==> config.mk <==
export PLATFORM = ihp-sg13g2
export DESIGN_NAME = bit_serial_subtractor
export DESIGN_NICKNAME = d
export VERILOG_FILES = /design/src/rtl/bit_serial_subtractor.sv
export SDC_FILE = /design/constraint.sdc
export NUM_CORES = 1
export LEC_CHECK = 0
export ABC_AREA = 1
export BUFFER_PORTS_ARGS = -buffer_cell sg13g2_buf_2
export CAP_MARGIN = 20
export CORE_MARGIN = 20
export CORE_UTILIZATION = 59
export DETAILED_ROUTE_END_ITERATION = 10
export PLACE_DENSITY = 0.84
export SLEW_MARGIN = 20
export SYNTH_ARGS = -nofsm -noshare
export SYNTH_HDL_FRONTEND = slang
export SYNTH_SLANG_ARGS = --single-unit
==> constraint.sdc <==
create_clock -name clk -period 2.1 [get_ports clk]
set_clock_uncertainty 0.1 [all_clocks]
set_input_delay 0.21 -clock clk [delete_from_list [all_inputs] [get_ports clk]]
set_output_delay 0.21 -clock clk [all_outputs]
set_load 0.01 [all_outputs]
==> src/rtl/bit_serial_subtractor.sv <==
// Bit-serial subtractor: a - b - borrow_in, one bit per clock, LSB first.
// Serial bits stream out while shifting; parallel result lands with done.
module bit_serial_subtractor #(
  parameter int WIDTH = 8
) (
  input  logic             clk,
  input  logic             rst_n,
  input  logic             start,
  input  logic [WIDTH-1:0] a,
  input  logic [WIDTH-1:0] b,
  input  logic             borrow_in,
  output logic             busy,
  output logic             done,
  output logic [WIDTH-1:0] diff,
  output logic             borrow_out,
  output logic             diff_bit,
  output logic             diff_bit_valid
);

  localparam int CW = (WIDTH > 2) ? $clog2(WIDTH) : 1;

  typedef enum logic [1:0] {
    S_IDLE,
    S_SHIFT,
    S_DONE
  } state_t;

  state_t           state_q, state_d;
  logic [WIDTH-1:0] a_sh_q, a_sh_d;
  logic [WIDTH-1:0] b_sh_q, b_sh_d;
  logic [WIDTH-1:0] res_q, res_d;
  logic [WIDTH-1:0] diff_q, diff_d;
  logic [CW-1:0]    cnt_q, cnt_d;
  logic             br_q, br_d;
  logic             bo_q, bo_d;
  logic             dbit_q, dbit_d;
  logic             dval_q, dval_d;

  logic a0, b0, d_bit, br_nx;

  // Full-subtractor slice on the current LSBs
  assign a0    = a_sh_q[0];
  assign b0    = b_sh_q[0];
  assign d_bit = a0 ^ b0 ^ br_q;
  assign br_nx = (~a0 & b0) | (~(a0 ^ b0) & br_q);

  always_comb begin
    state_d = state_q;
    a_sh_d  = a_sh_q;
    b_sh_d  = b_sh_q;
    res_d   = res_q;
    diff_d  = diff_q;
    cnt_d   = cnt_q;
    br_d    = br_q;
    bo_d    = bo_q;
    dbit_d  = dbit_q;
    dval_d  = dval_q;
    unique case (state_q)
      S_IDLE: begin
        if (start) begin
          a_sh_d  = a;
          b_sh_d  = b;
          br_d    = borrow_in;
          cnt_d   = '0;
          state_d = S_SHIFT;
        end
      end
      S_SHIFT: begin
        a_sh_d = a_sh_q >> 1;
        b_sh_d = b_sh_q >> 1;
        res_d  = {d_bit, res_q[WIDTH-1:1]};
        br_d   = br_nx;
        dbit_d = d_bit;
        dval_d = 1'b1;
        cnt_d  = cnt_q + CW'(1);
        if (cnt_q == CW'(WIDTH - 1)) begin
          diff_d  = {d_bit, res_q[WIDTH-1:1]};
          bo_d    = br_nx;
          state_d = S_DONE;
        end
      end
      S_DONE: begin
        dval_d  = 1'b0;
        state_d = S_IDLE;
      end
      default: state_d = S_IDLE;
    endcase
  end

  always_ff @(posedge clk or negedge rst_n) begin
    if (!rst_n) begin
      state_q <= S_IDLE;
      a_sh_q  <= '0;
      b_sh_q  <= '0;
      res_q   <= '0;
      diff_q  <= '0;
      cnt_q   <= '0;
      br_q    <= 1'b0;
      bo_q    <= 1'b0;
      dbit_q  <= 1'b0;
      dval_q  <= 1'b0;
    end else begin
      state_q <= state_d;
      a_sh_q  <= a_sh_d;
      b_sh_q  <= b_sh_d;
      res_q   <= res_d;
      diff_q  <= diff_d;
      cnt_q   <= cnt_d;
      br_q    <= br_d;
      bo_q    <= bo_d;
      dbit_q  <= dbit_d;
      dval_q  <= dval_d;
    end
  end

  assign busy           = (state_q != S_IDLE);
  assign done           = (state_q == S_DONE);
  assign diff           = diff_q;
  assign borrow_out     = bo_q;
  assign diff_bit       = dbit_q;
  assign diff_bit_valid = dval_q;

endmodule

==> results.py, run 1 <==
metrics = {
    "outcome": {
        "status": "finished clean",
    },
    "sta": {
        "rsz0062_at_grt": "no",
        "min_period_over_period_pct": 58.1,
        "drv_slew": 0,
        "max_slew.worst_pin.slew_ps": 227,
        "max_freq_mhz": 819,
        "fin_crit_ps": 1220,
        "fanout_violations": 0,
        "setup_ws_ps": 879,
        "hold_viol_final": 0,
        "relSlewSlack_pct": 91.0,
        "setup_viol": 0,
        "tns_ps": 0,
    },
    "floorplan": {
        "die_w_um": 113,
        "fp.dieH_um": 113,
        "io-pin-count": 33,
        "initial_core_util_pct": 63.7,
        "rows": 18,
        "n_tap_cell": 0,
        "core-area_sq_um": 4930,
        "die-area_sq_um": 12800,
    },
    "clocking": {
        "clk_path_buf_depth": 2,
        "cts_made_buffers": 9,
        "cts_tree": "done",
        "cts_resized": 0,
        "postCtsSetupBuffers": 0,
        "path_clk_slew_ps": 40,
        "htreeDepth": 3,
        "root_buffer": "buf_4",
        "clkSinkCount": 39,
        "cts_hold_buf": 0,
        "worstSkewPairLatency_ps": 220,
    },
    "routing": {
        "num_vias": 1445,
        "wire_per_inst_um": 21.8,
        "ant_nets": 0,
        "dr.first_iter.drc_count": 63,
        "wirelength_um": 5420,
        "drtPass1Iterations": 4,
        "routed_via_density": 5.83,
        "drc": 0,
    },
    "setup_path": {
        "rr_worst_depth": 8,
        "path_depth": 8,
        "crit_top_cell": "buf_1",
        "crit_required_ps": 2090,
        "crit_buf_inv": 4,
        "path_delay_family": "buffers and inverters",
        "cp-start-kind": "flip-flop",
        "worstSetupEndpointType": "flip-flop",
        "cp_slowest_stage_delay_ps": 190,
        "cp_max_fo": 8,
        "path_class": "reg -> reg",
        "slowest_stage": "dfrbpq_1",
        "arrival_ps": 1210,
        "worstPathCellList": "inv_2 -> nand2_2 -> buf_1 -> nand2_2 -> buf_1 -> buf_1 -> nor2_1 -> a21oi_1",
    },
    "placement": {
        "io_buffers": 32,
        "pre_cts_ws_ps": 924,
        "hpwl_um": 4220,
        "gp_congestion": 0.483,
    },
    "yosys": {
        "netlist-cell-type-count": 12,
        "ys_top_cells_by_count": "53 x nand2_1, 39 x dfrbpq_1, 31 x o21ai_1",
        "synth_top_cell_area_share_pct": 60.8,
        "ys_warn_count": 1,
        "synth.most_common_cell": "nand2_1",
        "synth_top_cell_by_area": "dfrbpq_1",
        "synth_flop_cell": "dfrbpq_1",
        "synth_cells": 196,
        "ys_seq_elements": 39,
        "syn_avg_cell_area_sq_um": 16.0,
        "netlist_area_sq_um": 3140,
        "synth_fp_nets": 216,
        "synth.area.top_cells": "dfrbpq_1 61%, nand2_1 12%, o21ai_1 9.0%",
        "synth-seq-area-share_pct": 60.8,
    },
    "pwr": {
        "ir_worst_vdd_mv": 5.41,
        "leakagePower_nw": 98.7,
        "p_per_area_nw_per_um2": 710,
        "fin_total_pwr_mw": 2.57,
    },
    "cells_and_area": {
        "syn2layout_area_growth_pct": 15.4,
        "drive_gt1_share_pct": 18.5,
        "nets": 269,
        "fin_util_pct": 73.5,
        "num_antenna_cells": 0,
    },
    "run": {
        "max_cap_viol_count": 0,
    },
    "global_routing": {
        "antenna_found_initial": 0,
        "track_usage_pct": 6.37,
        "grt_pass1_wl_um": 8810,
        "gr-total-overflow": 0,
        "grt_max_degree": 9,
        "first_global_vias": 1442,
    },
    "worst_hold_path": {
        "hp-class": "in -> reg",
        "worstHoldPathCells": 3,
    },
}
==> cells by family (layout without fill, tap and decap cells) <==
family | Yosys count | count (layout) | share of synthesized area (%)
AOI/OAI and AO/OA | 50 | 50 | 14.4
and+or+nand+nor | 78 | 78 | 18.5
DFF | 39 | 39 | 60.8
buffers and inverters | 29 | 81 | 6.18
==> layer usage <==
layer | GRT usage [%] | wire length [um] | up-vias
Metal5 | 0 | 0 | -
Metal4 | 0.230 | 178 | 0
Metal3 | 9.20 | 2250 | 26
Metal2 | 17.1 | 2980 | 658
Metal1 | - | - | 761
==> report_power, final <==
group	switching, mW	internal (mW)
clock network	0.156	0.158
logic	0.427	0.258
registers	0.112	1.46
==> layout make-up <==
type / count / area [sq um]
timing repair buffer: 50 / 421
clock buffer: 9 / 131
inverter: 21 / 122
fill: 242 / 1310
clock inverter: 1 / 5.44
multi-input combinational: 128 / 1040
sequential: 39 / 1910
==> state kept, by name, indices dropped and copies added (netlist names) <==
| name | count |
|---|---|
| a_sh_q | 8 |
| diff_bit_valid | 1 |
| res_q | 7 |
| diff | 8 |
| state_q | 2 |
| br_q | 1 |
| b_sh_q | 8 |
| cnt_q | 3 |
| borrow_out | 1 |
==> placed cells by master (no fill, tap or decap) <==
cell type	n
a21oi_1	19
buf_1	18
buf_2	32
buf_4	9
dfrbpq_1	39
inv_1	20
inv_2	1
inv_4	1
nand2_1	53
nand2_2	3
nand3_1	3
nor2_1	19
o21ai_1	31
==> final timing paths <==
path	from	to	slack [ps]
max in group asynchronous	rst_n	b_sh_q[4]	1270
hold / removal	a[7]	a_sh_q[7]	60
setup reg to reg	state_q[1]	b_sh_q[2]	880
hold reg to reg	diff[0]	diff[0]	190
min in group asynchronous	rst_n	state_q[1]	80
setup / recovery	state_q[1]	b_sh_q[2]	880
==> metrics by stage <==
stage	std cells	hold WS (ps)	area, sq um
after floorplan	196	168	3140
after global placement	238	178	3490
after detailed placement	238	181	3490
after CTS	248	51.4	3630
after global routing	248	43.0	3630
final	248	59.0	3630
==> tightest hold or removal path, stage by stage <==
cell and delay, ps:
buf_2 60, inv_1 30, o21ai_1 50
No activity file was read; power rests on OpenSTA's default activity.
==> run 2, diff against run 1 <==
- CORE_UTILIZATION: 59 -> 49
- PLACE_DENSITY: 0.84 -> 0.74
- clock period: 2.1 -> 1.1 ns (I/O delays scaled with it)
==> results.py, run 2 (same netlist as run 1, synthesis figures left out) <==
metrics = {
    "placement": {
        "gp_congestion": 0.483,
        "io_buffers": 32,
        "hpwl_um": 4060,
        "pre_cts_ws_ps": 94.5,
    },
    "setup_path": {
        "rr_worst_depth": 6,
        "cp_max_fo": 8,
        "worstSetupEndpointType": "flip-flop",
        "crit_required_ps": 1090,
        "arrival_ps": 990,
        "reg2reg_slack_ps": 110,
        "slowest_stage": "dfrbpq_1",
        "path_delay_family": "buffers and inverters",
        "path_class": "reg -> reg",
        "crit_buf_inv": 3,
        "path_depth": 6,
        "worstPathCellList": "inv_2 -> nand2_2 -> inv_4 -> nand3_1 -> buf_1 -> o21ai_1",
        "cp_slowest_stage_delay_ps": 190,
        "cp-start-kind": "flip-flop",
    },
    "sta": {
        "drv_slew": 0,
        "min_period_over_period_pct": 90.3,
        "rsz0062_at_grt": "no",
        "hold_ws_ps": 9.44,
        "hold_viol_final": 0,
        "max_slew.worst_pin.slew_ps": 221,
        "tns_ps": 0,
        "setup_ws_ps": 106,
        "fanout_violations": 0,
        "fin_crit_ps": 994,
        "setup_viol": 0,
        "relSlewSlack_pct": 91.2,
        "max_freq_mhz": 1010,
    },
    "routing": {
        "wirelength_um": 5120,
        "wire_per_inst_um": 20.1,
        "wl_metal2_um": 2910,
        "routed-wl-metal4_um": 29,
        "maxUsedRoutingLayer": "Metal4",
        "drtPass1Iterations": 4,
        "ant_nets": 0,
        "drc": 0,
        "routed_via_density": 5.33,
        "dr.first_iter.drc_count": 51,
        "num_vias": 1358,
        "wl_metal3_um": 2180,
    },
    "cells_and_area": {
        "final_common_cell": "nand2_1",
        "nets": 276,
        "fin_util_pct": 61.4,
        "drive_gt1_share_pct": 19.2,
        "num_antenna_cells": 0,
        "final_cell_mix": "53 x nand2_1, 39 x dfrbpq_1, 35 x buf_2",
        "syn2layout_area_growth_pct": 17.8,
    },
    "global_routing": {
        "gr-total-overflow": 0,
        "antenna_found_initial": 0,
        "first_global_vias": 1379,
        "grt_pass1_wl_um": 8280,
        "track_usage_pct": 5.34,
        "grt_max_degree": 9,
    },
    "pwr": {
        "leakagePower_nw": 164,
        "swShare_pct": 26.4,
        "p_per_area_nw_per_um2": 1330,
        "pwr-share-seq_pct": 61.0,
        "combPwrFrac_pct": 26.7,
        "clock_power_share_pct": 12.3,
        "ir_worst_vdd_mv": 9.08,
        "p_int_mw": 3.61,
        "p_sw_mw": 1.29,
        "fin_total_pwr_mw": 4.90,
    },
    "floorplan": {
        "io-pin-count": 33,
        "initial_core_util_pct": 52.1,
        "die-area_sq_um": 14400,
        "core-area_sq_um": 6020,
        "fp.dieH_um": 120,
        "n_tap_cell": 0,
        "rows": 20,
        "die_w_um": 120,
    },
    "clocking": {
        "clk_path_buf_depth": 2,
        "path_clk_slew_ps": 40,
        "postCtsSetupBuffers": 0,
        "clkSinkCount": 39,
        "root_buffer": "buf_4",
        "htreeDepth": 3,
        "cts_made_buffers": 9,
        "worstSkewPairLatency_ps": 220,
        "cts_tree": "done",
    },
    "worst_hold_path": {
        "hp-class": "in -> reg",
        "worstHoldPathCells": 3,
    },
    "outcome": {
        "status": "finished clean",
    },
    "run": {
        "max_cap_viol_count": 0,
    },
}
## run 2: changes by cell type in the layout (fill, tap and decap cells not counted), sizes merged
cell	before	now
dlygate4sd3	0	2
buf	59	64
## run 2: cell type report
type	instances	area, sq um
Fill cell	328	2320
Sequential cell	39	1910
Multi-Input combinational cell	128	1040
Timing Repair Buffer	57	495
Clock buffer	9	131
Inverter	21	122
Clock inverter	1	5.44
## run 2: path summary, 6_finish.rpt
path | start | endpoint
worst max register to register | state_q[1] | diff[2]
worst min register to register | b_sh_q[7] | b_sh_q[7]
worst max-delay path | state_q[1] | diff[2]
worst min-delay path | b[5] | b_sh_q[5]
min in group asynchronous | rst_n | diff[2]
max in group asynchronous | rst_n | res_q[7]
## run 2: what timing repair did
action	CTS	global route
setup endpoints to repair	0	5
hold buffers	2	0
gates resized for setup	0	2
hold endpoints to repair	2	0
## run 2: worst min-delay path, delay by kind of cell
kind / cells / cell delay (ps)
compound gates: 2 / 130
buf+inv: 1 / 60
## run 2: metal layers
| layer | vias to the layer above | global-route usage [%] |
|---|---|---|
| Metal2 | 571 | 14.2 |
| Metal3 | 8 | 8.02 |
| Metal1 | 779 | - |
| Metal4 | 0 | 0 |
| Metal5 | - | 0 |
## run 2: power by group through the flow
stage | clock [mW] | combinational [mW] | sequential (mW)
2_1_floorplan | 0 | 0.839 | 3.00
3_3_place_gp | 0 | 1.28 | 3.01
3_5_place_dp | 0 | 1.31 | 3.02
4_1_cts | 0.612 | 1.32 | 3.00
5_1_grt | 0.668 | 1.51 | 3.05
6_report | 0.602 | 1.31 | 2.99
## run 2: per-stage QoR
step | instances | cell area (sq um)
floorplan | 196 | 3140
global route | 255 | 3700
global placement | 243 | 3530
finish | 255 | 3700
CTS | 255 | 3700
detailed placement | 243 | 3530
==> run 3, diff against run 2 <==
- RECOVER_POWER: default -> 100
==> results.py, run 3 (same netlist as run 1, synthesis figures left out) <==
metrics = {
    "sta": {
        "fanout_violations": 0,
        "relSlewSlack_pct": 91.1,
        "setup_viol": 0,
        "drv_slew": 0,
        "max_freq_mhz": 1010,
        "rsz0062_at_grt": "no",
        "tns_ps": 0,
        "min_period_over_period_pct": 89.8,
        "fin_crit_ps": 988,
        "max_slew.worst_pin.slew_ps": 222,
        "hold_viol_final": 0,
        "hold_ws_ps": 9.58,
    },
    "floorplan": {
        "die-area_sq_um": 14400,
        "initial_core_util_pct": 52.1,
        "die_w_um": 120,
        "core-area_sq_um": 6020,
        "rows": 20,
        "n_tap_cell": 0,
        "fp.dieH_um": 120,
        "io-pin-count": 33,
    },
    "pwr": {
        "leakagePower_nw": 164,
        "fin_total_pwr_mw": 4.86,
        "p_per_area_nw_per_um2": 1320,
        "ir_worst_vdd_mv": 7.44,
    },
    "clocking": {
        "cts_made_buffers": 9,
        "cts_tree": "done",
        "worstSkewPairLatency_ps": 220,
        "htreeDepth": 3,
        "path_clk_slew_ps": 40,
        "clk_path_buf_depth": 2,
        "clkSinkCount": 39,
        "root_buffer": "buf_4",
    },
    "setup_path": {
        "cp_max_fo": 8,
        "cp-start-kind": "flip-flop",
        "slowest_stage": "dfrbpq_1",
        "arrival_ps": 980,
        "worstPathCellList": "inv_2 -> nand2_2 -> inv_4 -> nand3_1 -> buf_1 -> o21ai_1",
        "worstSetupEndpointType": "flip-flop",
        "path_class": "reg -> reg",
        "crit_required_ps": 1090,
        "cp_slowest_stage_delay_ps": 190,
    },
    "routing": {
        "wirelength_um": 5100,
        "num_vias": 1357,
        "routed_via_density": 5.32,
        "drtPass1Iterations": 4,
        "drc": 0,
        "ant_nets": 0,
        "dr.first_iter.drc_count": 70,
        "wire_per_inst_um": 20.0,
    },
    "cells_and_area": {
        "syn2layout_area_growth_pct": 16.9,
        "drive_gt1_share_pct": 13.3,
        "final_cell_mix": "54 x nand2_1, 39 x dfrbpq_1, 34 x buf_1",
        "fillers": 332,
        "num_antenna_cells": 0,
        "nets": 276,
        "final_area_sq_um": 3670,
        "final_common_cell": "nand2_1",
    },
    "outcome": {
        "status": "finished clean",
    },
    "global_routing": {
        "top_usage_layer": "Metal2",
        "grt_pass1_wl_um": 8280,
        "gr-total-overflow": 0,
        "metal2_usage_pct": 14.2,
        "track_usage_pct": 5.34,
        "antenna_found_initial": 0,
        "metal3_usage_pct": 8.02,
        "use_metal4_pct": 0,
        "grt_max_degree": 9,
        "first_global_vias": 1379,
    },
    "placement": {
        "place_area_sq_um": 3530,
        "io_buffers": 32,
        "gp_congestion": 0.483,
        "hpwl_um": 4060,
    },
    "run": {
        "max_cap_viol_count": 0,
    },
    "worst_hold_path": {
        "hp-class": "in -> reg",
    },
}
[run 3: where the power goes]
part | switching, mW | internal, mW
Combinational | 0.790 | 0.480
Sequential | 0.200 | 2.79
Clock | 0.299 | 0.302
Total | 1.29 | 3.57
[run 3: per-layer routing]
metal | wire length (um) | share of wire, % | vias up
Metal3 | 2160 | 42 | 12
Metal2 | 2900 | 57 | 569
Metal5 | 0 | 0 | -
Metal1 | - | - | 776
Metal4 | 36 | 0.71 | 0
[run 3: through the flow]
| step | utilization (%) | std cells | worst slack [ps] |
|---|---|---|---|
| after floorplan | - | 196 | 189 |
| after global placement | 58.6 | 243 | 113 |
| after detailed placement | 58.6 | 243 | 94.5 |
| after CTS | 61.4 | 255 | 86.0 |
| after global routing | 60.9 | 255 | 10.0 |
| final | 60.9 | 255 | 112 |
[run 3: worst paths after layout]
path	cells past startpoint	end	slack, ps	from
setup / recovery	6	diff[2]	110	state_q[1]
hold / removal	3	b_sh_q[5]	10	b[5]
setup reg to reg	6	diff[2]	110	state_q[1]
hold reg to reg	2	diff[3]	190	diff[3]
max in group asynchronous	2	res_q[7]	500	rst_n
min in group asynchronous	1	diff[2]	110	rst_n
[run 3: cell type report]
| type | count | area (sq um) | area share (%) |
|---|---|---|---|
| Timing Repair Buffer | 57 | 470 | 12.8 |
| Clock inverter | 1 | 5.44 | 0.148 |
| Sequential cell | 39 | 1910 | 52.1 |
| Multi-Input combinational cell | 128 | 1030 | 28.1 |
| Inverter | 21 | 122 | 3.31 |
| Clock buffer | 9 | 131 | 3.56 |
[run 3: timing repair]
action / CTS / global route
hold buffers: 2 / 0
endpoints found under the setup margin: 0 / 5
resized for setup: 0 / 2
setup buffers: 0 / 0
endpoints found under the hold margin: 2 / 0
[run 3: worst max-delay path: cells and delay by family, from the launching register on]
family	cells	cell delay (ps)
buffers and inverters	3	260
AOI/OAI and AO/OA	1	100
DFF	1	190
and+or+nand+nor	2	230
